## config.mk

```make
export PLATFORM = asap7
export DESIGN_NAME = mux5_rr_arbiter
export DESIGN_NICKNAME = d
export VERILOG_FILES = /design/src/rtl/mux5_rr_arbiter_pkg.sv /design/src/rtl/mux5_module.sv /design/src/rtl/mux5_rr_arbiter.sv
export SDC_FILE = /design/constraint.sdc
export NUM_CORES = 1
export LEC_CHECK = 0
export BUFFER_PORTS_ARGS = -buffer_cell BUFx2_ASAP7_75t_R
export CELL_PAD_IN_SITES_DETAIL_PLACEMENT = 1
export CELL_PAD_IN_SITES_GLOBAL_PLACEMENT = 2
export CORE_UTILIZATION = 30
export CORNER = WC
export DETAILED_ROUTE_END_ITERATION = 10
export GPL_ROUTABILITY_DRIVEN = 1
export MAX_ROUTING_LAYER = M5
export PLACE_DENSITY_LB_ADDON = 0.1
export SYNTH_ARGS = -nofsm -noshare
export SYNTH_HDL_FRONTEND = slang
export SYNTH_HIERARCHICAL = 1
export SYNTH_MINIMUM_KEEP_SIZE = 0
export SYNTH_SLANG_ARGS = --single-unit
```

## constraint.sdc

```tcl
# times in ps, capacitances in fF
create_clock -name clk -period 980 [get_ports clk]
set_input_delay 196 -clock clk [delete_from_list [all_inputs] [get_ports clk]]
set_output_delay 196 -clock clk [all_outputs]
set_load 5 [all_outputs]
```

## src/rtl/mux5_rr_arbiter_pkg.sv

```systemverilog
// Shared constants and helpers for the 5-requester round-robin arbiter.
package mux5_rr_arbiter_pkg;

  localparam int N_REQ = 5;
  localparam int SRC_W = 3;

  // One-hot legs of mux5_module; an all-zero select falls through to din4.
  localparam logic [3:0] SEL_D0 = 4'b0001;
  localparam logic [3:0] SEL_D1 = 4'b0010;
  localparam logic [3:0] SEL_D2 = 4'b0100;
  localparam logic [3:0] SEL_D3 = 4'b1000;
  localparam logic [3:0] SEL_D4 = 4'b0000;

  function automatic logic [SRC_W-1:0] wrap_inc(input logic [SRC_W-1:0] idx);
    return (idx >= SRC_W'(N_REQ - 1)) ? '0 : idx + SRC_W'(1);
  endfunction

  function automatic logic [3:0] sel_of(input logic [SRC_W-1:0] idx);
    logic [3:0] s;
    case (idx)
      3'd0:    s = SEL_D0;
      3'd1:    s = SEL_D1;
      3'd2:    s = SEL_D2;
      3'd3:    s = SEL_D3;
      default: s = SEL_D4;
    endcase
    return s;
  endfunction

endpackage

```

## src/rtl/mux5_module.sv

```systemverilog
// 5:1 data mux with one-hot select; any select that is not a single known leg picks din4.
module mux5_module #(
  parameter int DATA_WIDTH = 32
) (
  input  logic [DATA_WIDTH-1:0] din0,
  input  logic [DATA_WIDTH-1:0] din1,
  input  logic [DATA_WIDTH-1:0] din2,
  input  logic [DATA_WIDTH-1:0] din3,
  input  logic [DATA_WIDTH-1:0] din4,
  input  logic [3:0]            sel,
  output logic [DATA_WIDTH-1:0] dout
);

  always_comb begin
    case (sel)
      4'b0001: dout = din0;
      4'b0010: dout = din1;
      4'b0100: dout = din2;
      4'b1000: dout = din3;
      default: dout = din4;
    endcase
  end

endmodule

```

## src/rtl/mux5_rr_arbiter.sv

```systemverilog
// Round-robin arbiter in front of a shared 5:1 mux, with a single registered output stage
// and optional per-requester burst stickiness.
module mux5_rr_arbiter
  import mux5_rr_arbiter_pkg::*;
#(
  parameter int DATA_WIDTH = 32,
  parameter int MAX_BURST  = 1
) (
  input  logic                        clk,
  input  logic                        rst_n,
  input  logic                        arb_en,
  input  logic [N_REQ-1:0]            req_valid,
  output logic [N_REQ-1:0]            req_ready,
  input  logic [N_REQ*DATA_WIDTH-1:0] req_data,
  output logic                        out_valid,
  input  logic                        out_ready,
  output logic [DATA_WIDTH-1:0]       out_data,
  output logic [SRC_W-1:0]            out_src
);

  localparam int BW = $clog2(MAX_BURST + 1);

  logic                  out_valid_q, out_valid_d;
  logic [DATA_WIDTH-1:0] out_data_q,  out_data_d;
  logic [SRC_W-1:0]      out_src_q,   out_src_d;
  logic [SRC_W-1:0]      cur_q,       cur_d;
  logic [BW-1:0]         burst_q,     burst_d;

  logic                  load;
  logic                  stick;
  logic                  found;
  logic [SRC_W-1:0]      cand;
  logic [SRC_W-1:0]      winner;
  logic [3:0]            mux_sel;
  logic [DATA_WIDTH-1:0] mux_out;

  assign load  = arb_en && (|req_valid) && (!out_valid_q || out_ready);
  assign stick = (MAX_BURST > 1) && req_valid[cur_q] && (burst_q < BW'(MAX_BURST - 1));

  // Scan starts just past the last winner and reaches cur itself last.
  always_comb begin
    winner = cur_q;
    found  = 1'b0;
    cand   = cur_q;
    if (stick) begin
      found = 1'b1;
    end
    for (int k = 0; k < N_REQ; k++) begin
      cand = wrap_inc(cand);
      if (!found && req_valid[cand]) begin
        winner = cand;
        found  = 1'b1;
      end
    end
  end

  always_comb begin
    req_ready = '0;
    if (load) req_ready[winner] = 1'b1;
  end

  assign mux_sel = sel_of(winner);

  mux5_module #(
    .DATA_WIDTH(DATA_WIDTH)
  ) u_mux (
    .din0 (req_data[0*DATA_WIDTH +: DATA_WIDTH]),
    .din1 (req_data[1*DATA_WIDTH +: DATA_WIDTH]),
    .din2 (req_data[2*DATA_WIDTH +: DATA_WIDTH]),
    .din3 (req_data[3*DATA_WIDTH +: DATA_WIDTH]),
    .din4 (req_data[4*DATA_WIDTH +: DATA_WIDTH]),
    .sel  (mux_sel),
    .dout (mux_out)
  );

  // Draining and loading on the same edge replaces the word with no bubble.
  always_comb begin
    out_valid_d = out_valid_q;
    out_data_d  = out_data_q;
    out_src_d   = out_src_q;
    cur_d       = cur_q;
    burst_d     = burst_q;
    if (load) begin
      out_valid_d = 1'b1;
      out_data_d  = mux_out;
      out_src_d   = winner;
      cur_d       = winner;
      burst_d     = stick ? burst_q + BW'(1) : '0;
    end else if (out_valid_q && out_ready) begin
      out_valid_d = 1'b0;
    end
  end

  always_ff @(posedge clk or negedge rst_n) begin
    if (!rst_n) begin
      out_valid_q <= 1'b0;
      out_data_q  <= '0;
      out_src_q   <= '0;
      cur_q       <= SRC_W'(N_REQ - 1);
      burst_q     <= '0;
    end else begin
      out_valid_q <= out_valid_d;
      out_data_q  <= out_data_d;
      out_src_q   <= out_src_d;
      cur_q       <= cur_d;
      burst_q     <= burst_d;
    end
  end

  assign out_valid = out_valid_q;
  assign out_data  = out_data_q;
  assign out_src   = out_src_q;

endmodule

```

# ---- Yosys cells after proc, flatten, opt, wreduce, memory -nomap -nowiden
# Index checks and enable logic that the tools add are counted.
dict set report word_totals {
  register_bits 39
  in_bits 169
  output_inout_bits 41
  word_cells 76
}
dict set report op_classes {
  addsub 5
  order_cmp 12
  eq_ne 7
  n_mux 31
  reduce_logical 17
}
# operator n
set op_table {}
lappend op_table {{32-bit case mux with 4 select lines} 1}
lappend op_table {{3-bit 2-to-1 mux} 10}
lappend op_table {{3-bit by 4-bit < comparator with 1-bit output (second input constant)} 6}
lappend op_table {{4-bit case mux with 4 select lines} 1}
lappend op_table {{3-bit by 1-bit adder with 3-bit output (second input constant)} 5}
lappend op_table {{1-bit binary-select mux with 3-bit select} 5}
lappend op_table {{3-bit >= comparator (second input constant)} 5}
lappend op_table {{1-bit 2-to-1 mux} 12}
lappend op_table {{1-bit logical AND} 8}
lappend op_table {{3-bit by 2-bit equality test with 1-bit output (second input constant)} 2}
lappend op_table {{1-bit zero test} 5}
lappend op_table {{5-bit 2-to-1 mux} 1}
lappend op_table {{5-bit OR reduction} 1}
lappend op_table {{4-bit by 1-bit equality test with 1-bit output (second input constant)} 1}
lappend op_table {{4-bit by 2-bit equality test with 1-bit output (second input constant)} 1}
lappend op_table {{4-bit by 3-bit equality test with 1-bit output (second input constant)} 1}
lappend op_table {{4-bit equality test (second input constant)} 1}
lappend op_table {{1-bit demux with 3-bit select} 1}
lappend op_table {{3-bit by 1-bit equality test with 1-bit output (second input constant)} 1}
lappend op_table {{3-bit by 1-bit >= comparator with 1-bit output (second input constant)} 1}
lappend op_table {{3-bit zero test} 1}
lappend op_table {{2-bit nonzero test} 1}
lappend op_table {{1-bit logical OR} 1}

# ---- Longest topological paths before layout
# Gate-level depths: netlist of the first run.
dict set report logic_depth {
  word_depth 22
  mapped_depth 18
  depth_no_buf 14
}

# ---- Modules after synthesis
# Netlist of the first run, hierarchy kept.
# module instances cells_per_inst area_each_um2 seq_area_each_um2
set modules_own_cells {}
lappend modules_own_cells {mux5_rr_arbiter 1 276 34.992 14.026}
lappend modules_own_cells {mux5_module 1 310 32.222 0.000}

# ---- Worst setup path after synthesis of the first run
# Ideal clock, no wire load.
dict set report synth_timing {
  kind {input to register}
  from {input req_valid[2]}
  to {register out_data_q[3], in the netlist out_data[3]}
  setup_ps 35.2
  t_arrival_ps 901.0
  required_time_ps 944.8
  setup_slack_ps 43.8
  path_stages 16
  n_path_buf 3
  path_cell_list {BUFx3 > OA21x2 > OR4x1 > AO21x2 > OR4x1 > OA211x2 > OA211x2 > AND2x2 > BUFx6f > XOR2x1 > OA211x2 > NOR2x2 > BUFx6f > OA31x2 > AND2x2 > AO21x1}
}
dict set report synth_between {
  elab_chain_len 19
  word_cells_on_any_way 40
  classes_between {7 x eq/ne; 21 x mux; 12 x reduce/logical}
}
# element line_no
set synth_rtl {}
lappend synth_rtl {{start, declared} mux5_rr_arbiter.sv:12} ;# input logic [N_REQ-1:0] req_valid,
lappend synth_rtl {{1-bit binary-select mux with 3-bit select} mux5_rr_arbiter.sv:50} ;# if (!found && req_valid[cand]) begin
lappend synth_rtl {{1-bit 2-to-1 mux (implied by the code)} mux5_rr_arbiter.sv:50}
lappend synth_rtl {{1-bit 2-to-1 mux} mux5_rr_arbiter.sv:50}
lappend synth_rtl {{1-bit zero test} mux5_rr_arbiter.sv:50}
lappend synth_rtl {{1-bit logical AND} mux5_rr_arbiter.sv:50}
lappend synth_rtl {{1-bit 2-to-1 mux} mux5_rr_arbiter.sv:50}
lappend synth_rtl {{1-bit zero test} mux5_rr_arbiter.sv:50}
lappend synth_rtl {{1-bit logical AND} mux5_rr_arbiter.sv:50}
lappend synth_rtl {{[... 5 more ...]} -}
lappend synth_rtl {{1-bit logical AND} mux5_rr_arbiter.sv:50}
lappend synth_rtl {{3-bit 2-to-1 mux *} mux5_rr_arbiter.sv:50}
lappend synth_rtl {{3-bit by 2-bit equality test with 1-bit output, or another cell as far along} mux5_rr_arbiter_pkg.sv:20} ;# case (idx)
lappend synth_rtl {{4-bit case mux with 4 select lines *} mux5_rr_arbiter_pkg.sv:20}
lappend synth_rtl {{named net mux_sel[2]} mux5_rr_arbiter.sv:34} ;# logic [3:0] mux_sel;
lappend synth_rtl {{4-bit equality test, or another cell as far along} mux5_module.sv:15} ;# case (sel)
lappend synth_rtl {{32-bit case mux with 4 select lines *} mux5_module.sv:15}
lappend synth_rtl {{named net mux_out[3]} mux5_rr_arbiter.sv:35} ;# logic [DATA_WIDTH-1:0] mux_out;
lappend synth_rtl {{end signal, assigned} mux5_rr_arbiter.sv:103} ;# out_data_q <= out_data_d;
lappend synth_rtl {{end, declared} mux5_rr_arbiter.sv:24} ;# logic [DATA_WIDTH-1:0] out_data_q, out_data_d;
# Mark *: on every way through the listed nets, which the timed path passes. The rest lies on a longest branch. The select of a mux whose other input is x is not followed.
# A chain may end at the register's enable or synchronous reset.

==> metrics, run 1 <==
status=completed; hpwl dp=1850 um; Period minus WS final=933 ps; f_max=1070 MHz; First-pass DRT Iterations=4; Final GP Congestion=between 0.6 and 0.7; global route overflow=0; total number of vias=~6400; RSZ-0062 raised after global routing=no; TritonCTS clock tree=built; Avg Synthesized Cell Area=around 0.11 sq um; Slew headroom=0.336; Max Buffers Root-to-Sink=2; CTS sink cnt=37; worst-case clock skew=4.65 ps; count leader, synth=AND3x1; postcts setup bufs=0; share of synthesized flip-flops with an asynchronous set or reset=1.00; remaining antenna violation count after routing=0; effective utilization at floorplan=0.304; Fillers=1549; CP Launch Type=flop; Final period util=0.952; Core Region=221 sq um; Rows=55; max cap viols=0; post-cts hold buffer count=0; crit end category=flop; Final WS setup=47.3 ps; share of the synthesized area in the top cell type=0.209; largest net degree at the start of global routing=41; CTS clock-pin slew for the worst setup and hold paths=36 ps; Cell Area, Synth=67.2 sq um; hold slack=102 ps; total CTS buffers=5; CP Class=flop to flop; root buf cell=BUFx4; FF/Latch Area=14.0 sq um; share of cells above drive strength 1=0.526; multi-input logic area=between 40 and 50 sq um; first-pass GRT wire length=3390 um; GRT Util Overall=0.121; CTS HTree Levels=2; Hold WC Path Type=flop to flop; Area Growth Syn to Fin=27.9%; YS warnings=33; final hold violations=0; Mapped Cells=586; top cells by area, synth=DFFASRHQNx1 (21%), AND3x1 (17%), OA21x2 (11%); Wirelength per Cell=around 2.4 um; final instance area=86.0 sq um; Synth top cells by count=AND3x1 (134), OA21x2 (74), BUFx2 (48); crit-path cells=BUFx3, INVx2, AND4x1, OR4x1, BUFx2, AOI221x1, NAND3x1, BUFx2, AO21x1, OA21x2, AND3x1, OAI21x1, OA211x2, BUFx6f, OR3x1, OA31x2, AND2x2, AO21x1; Pins Over Slew Limit=0; max incr delay on CP=91 ps; CP Max Fanout=31; vias per cell=6.91; total negative slack=0 ps; die width=17.0 um; IO Pins=210; Remaining DRCs=0; WP data arrival=1008 ps; DP Area=84.8 sq um; Worst Path Required=1055 ps; die area=288 sq um; measured slew at the worst slew-check pin=~210 ps; Initial DRC Count=roughly 130; number of global-route vias before repair=6501; # setup viols final=0; pre-CTS setup slack=13.7 ps; most used flip-flop cell after synthesis=DFFASRHQNx1; number of antenna diodes=0; Yosys reg bits=37; leading area contributor after synthesis=DFFASRHQNx1; number of I/O port buffers=209; Skew-Pair Late Insertion Delay=between 80 and 90 ps; final net count=980; post-cts resize count=0; Netlist cell types=37; die height=17.0 um; Routed WL=2230 um; CP max-delay cell=DFFASRHQNx1; post-synthesis sequential area ratio=0.209
[cell usage in the layout (no fill, tap or decap), types with 31 or more instances in the layout]
master       Yosys  routed
OA31x2          31      31
OA21x2          74      74
OR3x1           38      38
AND2x2          43      43
AO21x1          45      45
INVx1           44      43
BUFx2           48     225
TIEHIx1          1      37
AND3x1         134     134
DFFASRHQNx1     37      37
[layer usage]
layer,GRT usage,wire length [um],vias up
M1,-,-,2499
M2,0.208,883,3359
M3,0.177,998,372
M4,0.0355,193,144
M5,0.0355,153,0
M6,-,0,0
M7,-,0,-
[path summary, 6_finish.rpt]
path / startpoint / cells past startpoint / slack (ps) / to
worst min register to register: out_data[27] / 2 / 102 / out_data[27]
worst min-delay path: out_data[27] / 2 / 102 / out_data[27]
worst max-delay path: out_src[0] / 18 / 47 / out_data[0]
max in group asynchronous: rst_n / 2 / 672 / cur_q[2]
worst max register to register: out_src[0] / 18 / 47 / out_data[0]
min in group asynchronous: rst_n / 1 / 112 / out_data[18]
[worst max-delay path: cells and delay by family (launching register included)]
| family | cells | cell delay, ps |
|---|---|---|
| compound gates | 7 | 290 |
| buf+inv | 5 | 243 |
| flops | 1 | 91 |
| simple gates | 6 | 284 |
[through the flow]
stage	std cells	utilization
after floorplan	622	-
after global placement	911	0.383
after detailed placement	911	0.383
after CTS	919	0.387
after global routing	922	0.388
final	922	0.388
[cell type report]
| cell class | instances | area share |
|---|---|---|
| Clock inverter | 2 | 0.00187 |
| Clock buffer | 6 | 0.00797 |
| Sequential cell | 37 | 0.163 |
| Timing Repair Buffer | 244 | 0.216 |
| Tie cell | 37 | 0.0188 |
| Inverter | 49 | 0.0261 |
| Tap cell | 110 | 0.0373 |
| Multi-Input combinational cell | 437 | 0.528 |
[registers in the layout, indices dropped and copies added (netlist names)]
register and cells:
out_src 3, out_data 32, out_valid 1, cur_q 1
[cells by family after synthesis]
family,Yosys count,share of synthesized area
simple gates,254,0.338
compound gates,182,0.335
buf+inv,111,0.115
flops,37,0.209
xor+xnor,1,0.00260
other cells,1,0.000651
Power of run 1 is left out: the tool's default activity adds up to more than one toggle a clock period on the data nets, which glitch-free logic cannot reach.
==> run 2, diff against run 1 <==
==> constraint.sdc (replaced) <==
# times in ps, capacitances in fF
create_clock -name clk -period 1050 [get_ports clk]
set_input_delay 52.5 -clock clk [delete_from_list [all_inputs] [get_ports clk]]
set_output_delay 52.5 -clock clk [all_outputs]
set_load 5 [all_outputs]
==> metrics, run 2 (same netlist as run 1, synthesis figures left out) <==
status=completed; postcts setup bufs=0; Critical path destination=out_data[22]; CTS sink cnt=37; Hold WC Path Type=input port to flop; reg-to-reg startpoint=out_src[1]; TritonCTS clock tree=built; CTS HTree Levels=2; Final period util=0.961; reg-to-reg endpoint=out_data[22]; number of global-route vias before repair=6433; M3 routed WL=1040 um; final net count=a little under 1000; die height=17.0 um; worst-case clock skew=5.70 ps; Area Growth Syn to Fin=26.2%; post-cts hold buffer count=2; M4 Wirelength=179 um; First-pass DRT Iterations=4; max reg flops=32; vias per cell=a little under 7; total negative slack=0 ps; Pins Over Slew Limit=0; Core Region=221 sq um; commonest non-fill, non-tap cell in the layout=BUFx2; number of I/O port buffers=209; CP Max Fanout=33; GRT Util Overall=0.124; post-cts resize count=0; hpwl dp=1900 um; setup slack, reg-to-reg=around 41 ps; die width=between 15 and 20 um; FF-to-FF path depth=15; Wirelength per Cell=2.53 um; die area=288 sq um; Initial DRC Count=between 150 and 200; Worst Path Required=1102 ps; f_max=991 MHz; IO Pins=210; total number of vias=approximately 6400; CP Class=flop to flop; final hold violations=0; crit end category=flop; WP data arrival=roughly 1100 ps; Remaining DRCs=0; Slew headroom=0.332; first-pass GRT wire length=3460 um; RSZ-0062 raised after global routing=no; share of cells above drive strength 1=0.522; Routed WL=2310 um; Critical path origin=out_src[1]; Skew-Pair Late Insertion Delay=81 ps; Rows=55; most frequent cells in the layout=BUFx2 (232), AND3x1 (134), OA21x2 (74); remaining antenna violation count after routing=0; measured slew at the worst slew-check pin=between 200 and 250 ps; CP Launch Type=flop; Final GP Congestion=0.625; max cap viols=0; largest net degree at the start of global routing=41; global route overflow=0; post-route M2 wirelength=942 um; effective utilization at floorplan=0.304; Fillers=1524; # setup viols final=0; number of antenna diodes=0; Max Buffers Root-to-Sink=2; Period minus WS final=1009 ps; root buf cell=BUFx4; total CTS buffers=5; CTS clock-pin slew for the worst setup and hold paths=35 ps
[run 2: cell types whose count changed in the layout (fill, tap and decap cells not counted), sizes merged]
cell  before  now
BUF      250  244
INV       51   50
[run 2: worst max-delay path: stages, from the launching register on]
cell and delay (ps):
DFFASRHQNx1 113, BUFx2 74, AND4x1 42, OR4x1 77, AO21x2 63, OR4x1 57
OA211x2 61, OA211x2 60, AND2x2 47, BUFx2 66, INVx2 97, AND3x1 69
OA21x2 38, OA31x2 38, AND2x2 28, AO21x1 25
[run 2: metal layers]
layer	vias up	part of all wire	global-route usage
M7	-	0	-
M6	0	0	-
M5	0	0.064	0.0352
M4	143	0.077	0.0287
M3	370	0.45	0.185
M2	3374	0.41	0.219
M1	2485	-	-
[run 2: area by class of cell]
| type | count | area [sq um] | share of cell area |
|---|---|---|---|
| tie | 37 | 1.62 | 0.0191 |
| tap | 110 | 3.21 | 0.0378 |
| timing repair buffer | 237 | 17.5 | 0.206 |
| multi-input combinational | 437 | 45.4 | 0.535 |
| clock inverter | 1 | 0.0729 | 0.000859 |
| inverter | 49 | 2.25 | 0.0265 |
| clock buffer | 7 | 0.758 | 0.00894 |
| sequential | 37 | 14.0 | 0.165 |
[run 2: how the worst min path moves through the flow]
stage,end,depth (start not counted),startpoint,slack [ps]
floorplan,cur_q[2],0,rst_n,10
global placement,out_data[22],1,rst_n,73
detailed placement,out_data[22],1,rst_n,74
CTS,out_data[31],2,rst_n,1
global route,out_valid,3,out_ready,7
finish,out_valid,3,out_ready,10
[run 2: stage by stage]
step / instances / worst slack (ps) / hold WS (ps) / utilization / cell area [sq um]
final: 915 / 41.3 / 9.70 / 0.383 / 84.8
after global routing: 915 / 11.6 / 6.63 / 0.383 / 84.8
after global placement: 904 / 59.2 / 73.3 / 0.379 / 83.8
after floorplan: 622 / 197 / 9.66 / - / 68.8
after detailed placement: 904 / 55.5 / 73.7 / 0.379 / 83.8
after CTS: 914 / 51.0 / 0.958 / 0.383 / 84.8
Power of run 2 is left out for the same reason.
==> run 3, diff against run 2 <==
Settings changed: CORE_ASPECT_RATIO set to 1.2.
==> metrics, run 3 (same netlist as run 1, synthesis figures left out) <==
WP data arrival=1058 ps; max cap viols=0; Period minus WS final=roughly 1000 ps; Worst Path Required=between 1000 and 1500 ps; Cells on Worst Hold Path=3; effective utilization at floorplan=0.305; status=completed; Pins Over Slew Limit=0; Hold WC Path Type=input port to flop; commonest non-fill, non-tap cell in the layout=BUFx2; Wirelength per Cell=2.47 um; CP max-delay cell=DFFASRHQNx1; measured slew at the worst slew-check pin=228 ps; die height=between 15 and 20 um; setup slack, reg-to-reg=49 ps; number of global-route vias before repair=~6300; CP Launch Type=flop; max reg flops=32; worst-case clock skew=between 4 and 5 ps; post-cts resize count=0; number of I/O port buffers=roughly 210; postcts setup bufs=0; Final GP Congestion=0.623; remaining antenna violation count after routing=0; CTS clock-pin slew for the worst setup and hold paths=just under 40 ps; First-pass DRT Iterations=4; Max Buffers Root-to-Sink=2; first-pass GRT wire length=3420 um; Skew-Pair Late Insertion Delay=83 ps; f_max=999 MHz; Remaining DRCs=0; total CTS buffers=5; Initial DRC Count=144; final hold violations=0; CTS sink cnt=37; crit-path cells=BUFx2, OAI21x1, AO32x1, OAI21x1, AO21x2, OR4x1, OA211x2, OA211x2, AND2x2, BUFx2, INVx2, AND3x1, OA21x2, OA31x2, AND2x2, AO21x1; hold_sp=out_ready; most frequent cells in the layout=BUFx2 (233), AND3x1 (134), OA21x2 (74); CTS HTree Levels=2; Worst Hold Path EP=out_valid; hpwl dp=1840 um; IO Pins=210; die width=roughly 16 um; RSZ-0062 raised after global routing=no; largest net degree at the start of global routing=just over 40; reg-to-reg startpoint=out_src[1]; total negative slack=0 ps; global route overflow=0; Routed WL=2280 um; crit end category=flop; GRT Util Overall=0.122; max incr delay on CP=128 ps; TritonCTS clock tree=built; number of antenna diodes=0; total number of vias=6347; final instance area=~85 sq um; Final period util=0.953; die area=288 sq um; reg-to-reg endpoint=out_data[2]; final net count=970; # setup viols final=0; share of cells above drive strength 1=0.521; CP Class=flop to flop; root buf cell=BUFx4; Rows=60; Core Region=220 sq um; Slew headroom=0.289; FF-to-FF path depth=16; CP Max Fanout=32; Area Growth Syn to Fin=26.2%; DP Area=83.8 sq um; vias per cell=6.88
run 3: through the flow:
stage / std cells / setup WS (ps) / utilization / hold WS (ps)
3_5_place_dp: 912 / 64.1 / 0.380 / 54.5
4_1_cts: 922 / 59.0 / 0.385 / 5.58
5_1_grt: 922 / 26.3 / 0.385 / 4.44
3_3_place_gp: 912 / 70.3 / 0.380 / 54.2
2_1_floorplan: 622 / 197 / - / 9.66
6_report: 922 / 49.1 / 0.385 / 6.42
run 3: worst max-delay path by stage:
stage                          start  cells after the start      endpoint  slack (ps)
after floorplan             cur_q[2]                     17   out_data[3]         197
after global placement    out_src[1]                     16  out_data[25]          70
after detailed placement  out_src[1]                     16  out_data[25]          64
after CTS                 out_src[1]                     16  out_data[31]          59
after global routing      out_src[1]                     16   out_data[6]          26
final                     out_src[1]                     16   out_data[2]          49
run 3: repair_timing:
action	4_1_cts	5_1_grt
endpoints found under the setup margin	0	0
hold endpoints to repair	6	0
hold buffers	2	0
run 3: final cells by class:
type | count | area, sq um
Timing Repair Buffer | 234 | 17.1
Fill cell | 1527 | 136
Tie cell | 37 | 1.62
Sequential cell | 37 | 14.0
Clock buffer | 6 | 0.714
Clock inverter | 2 | 0.204
Inverter | 49 | 2.26
Multi-Input combinational cell | 437 | 45.4
Tap cell | 120 | 3.50
run 3: critical path: cells and delay by family (launching register included):
kind,cells,cell delay [ps]
compound gates,9,403
buf+inv,3,234
flops,1,128
simple gates,4,196
run 3: metal layers:
layer,vias to the layer above,track usage,wire [um]
M1,2478,-,-
M2,3373,0.205,874
M3,375,0.189,1100
M4,121,0.0250,161
M5,0,0.0390,142
M6,0,-,0
M7,-,-,0
Power of run 3 is left out for the same reason.
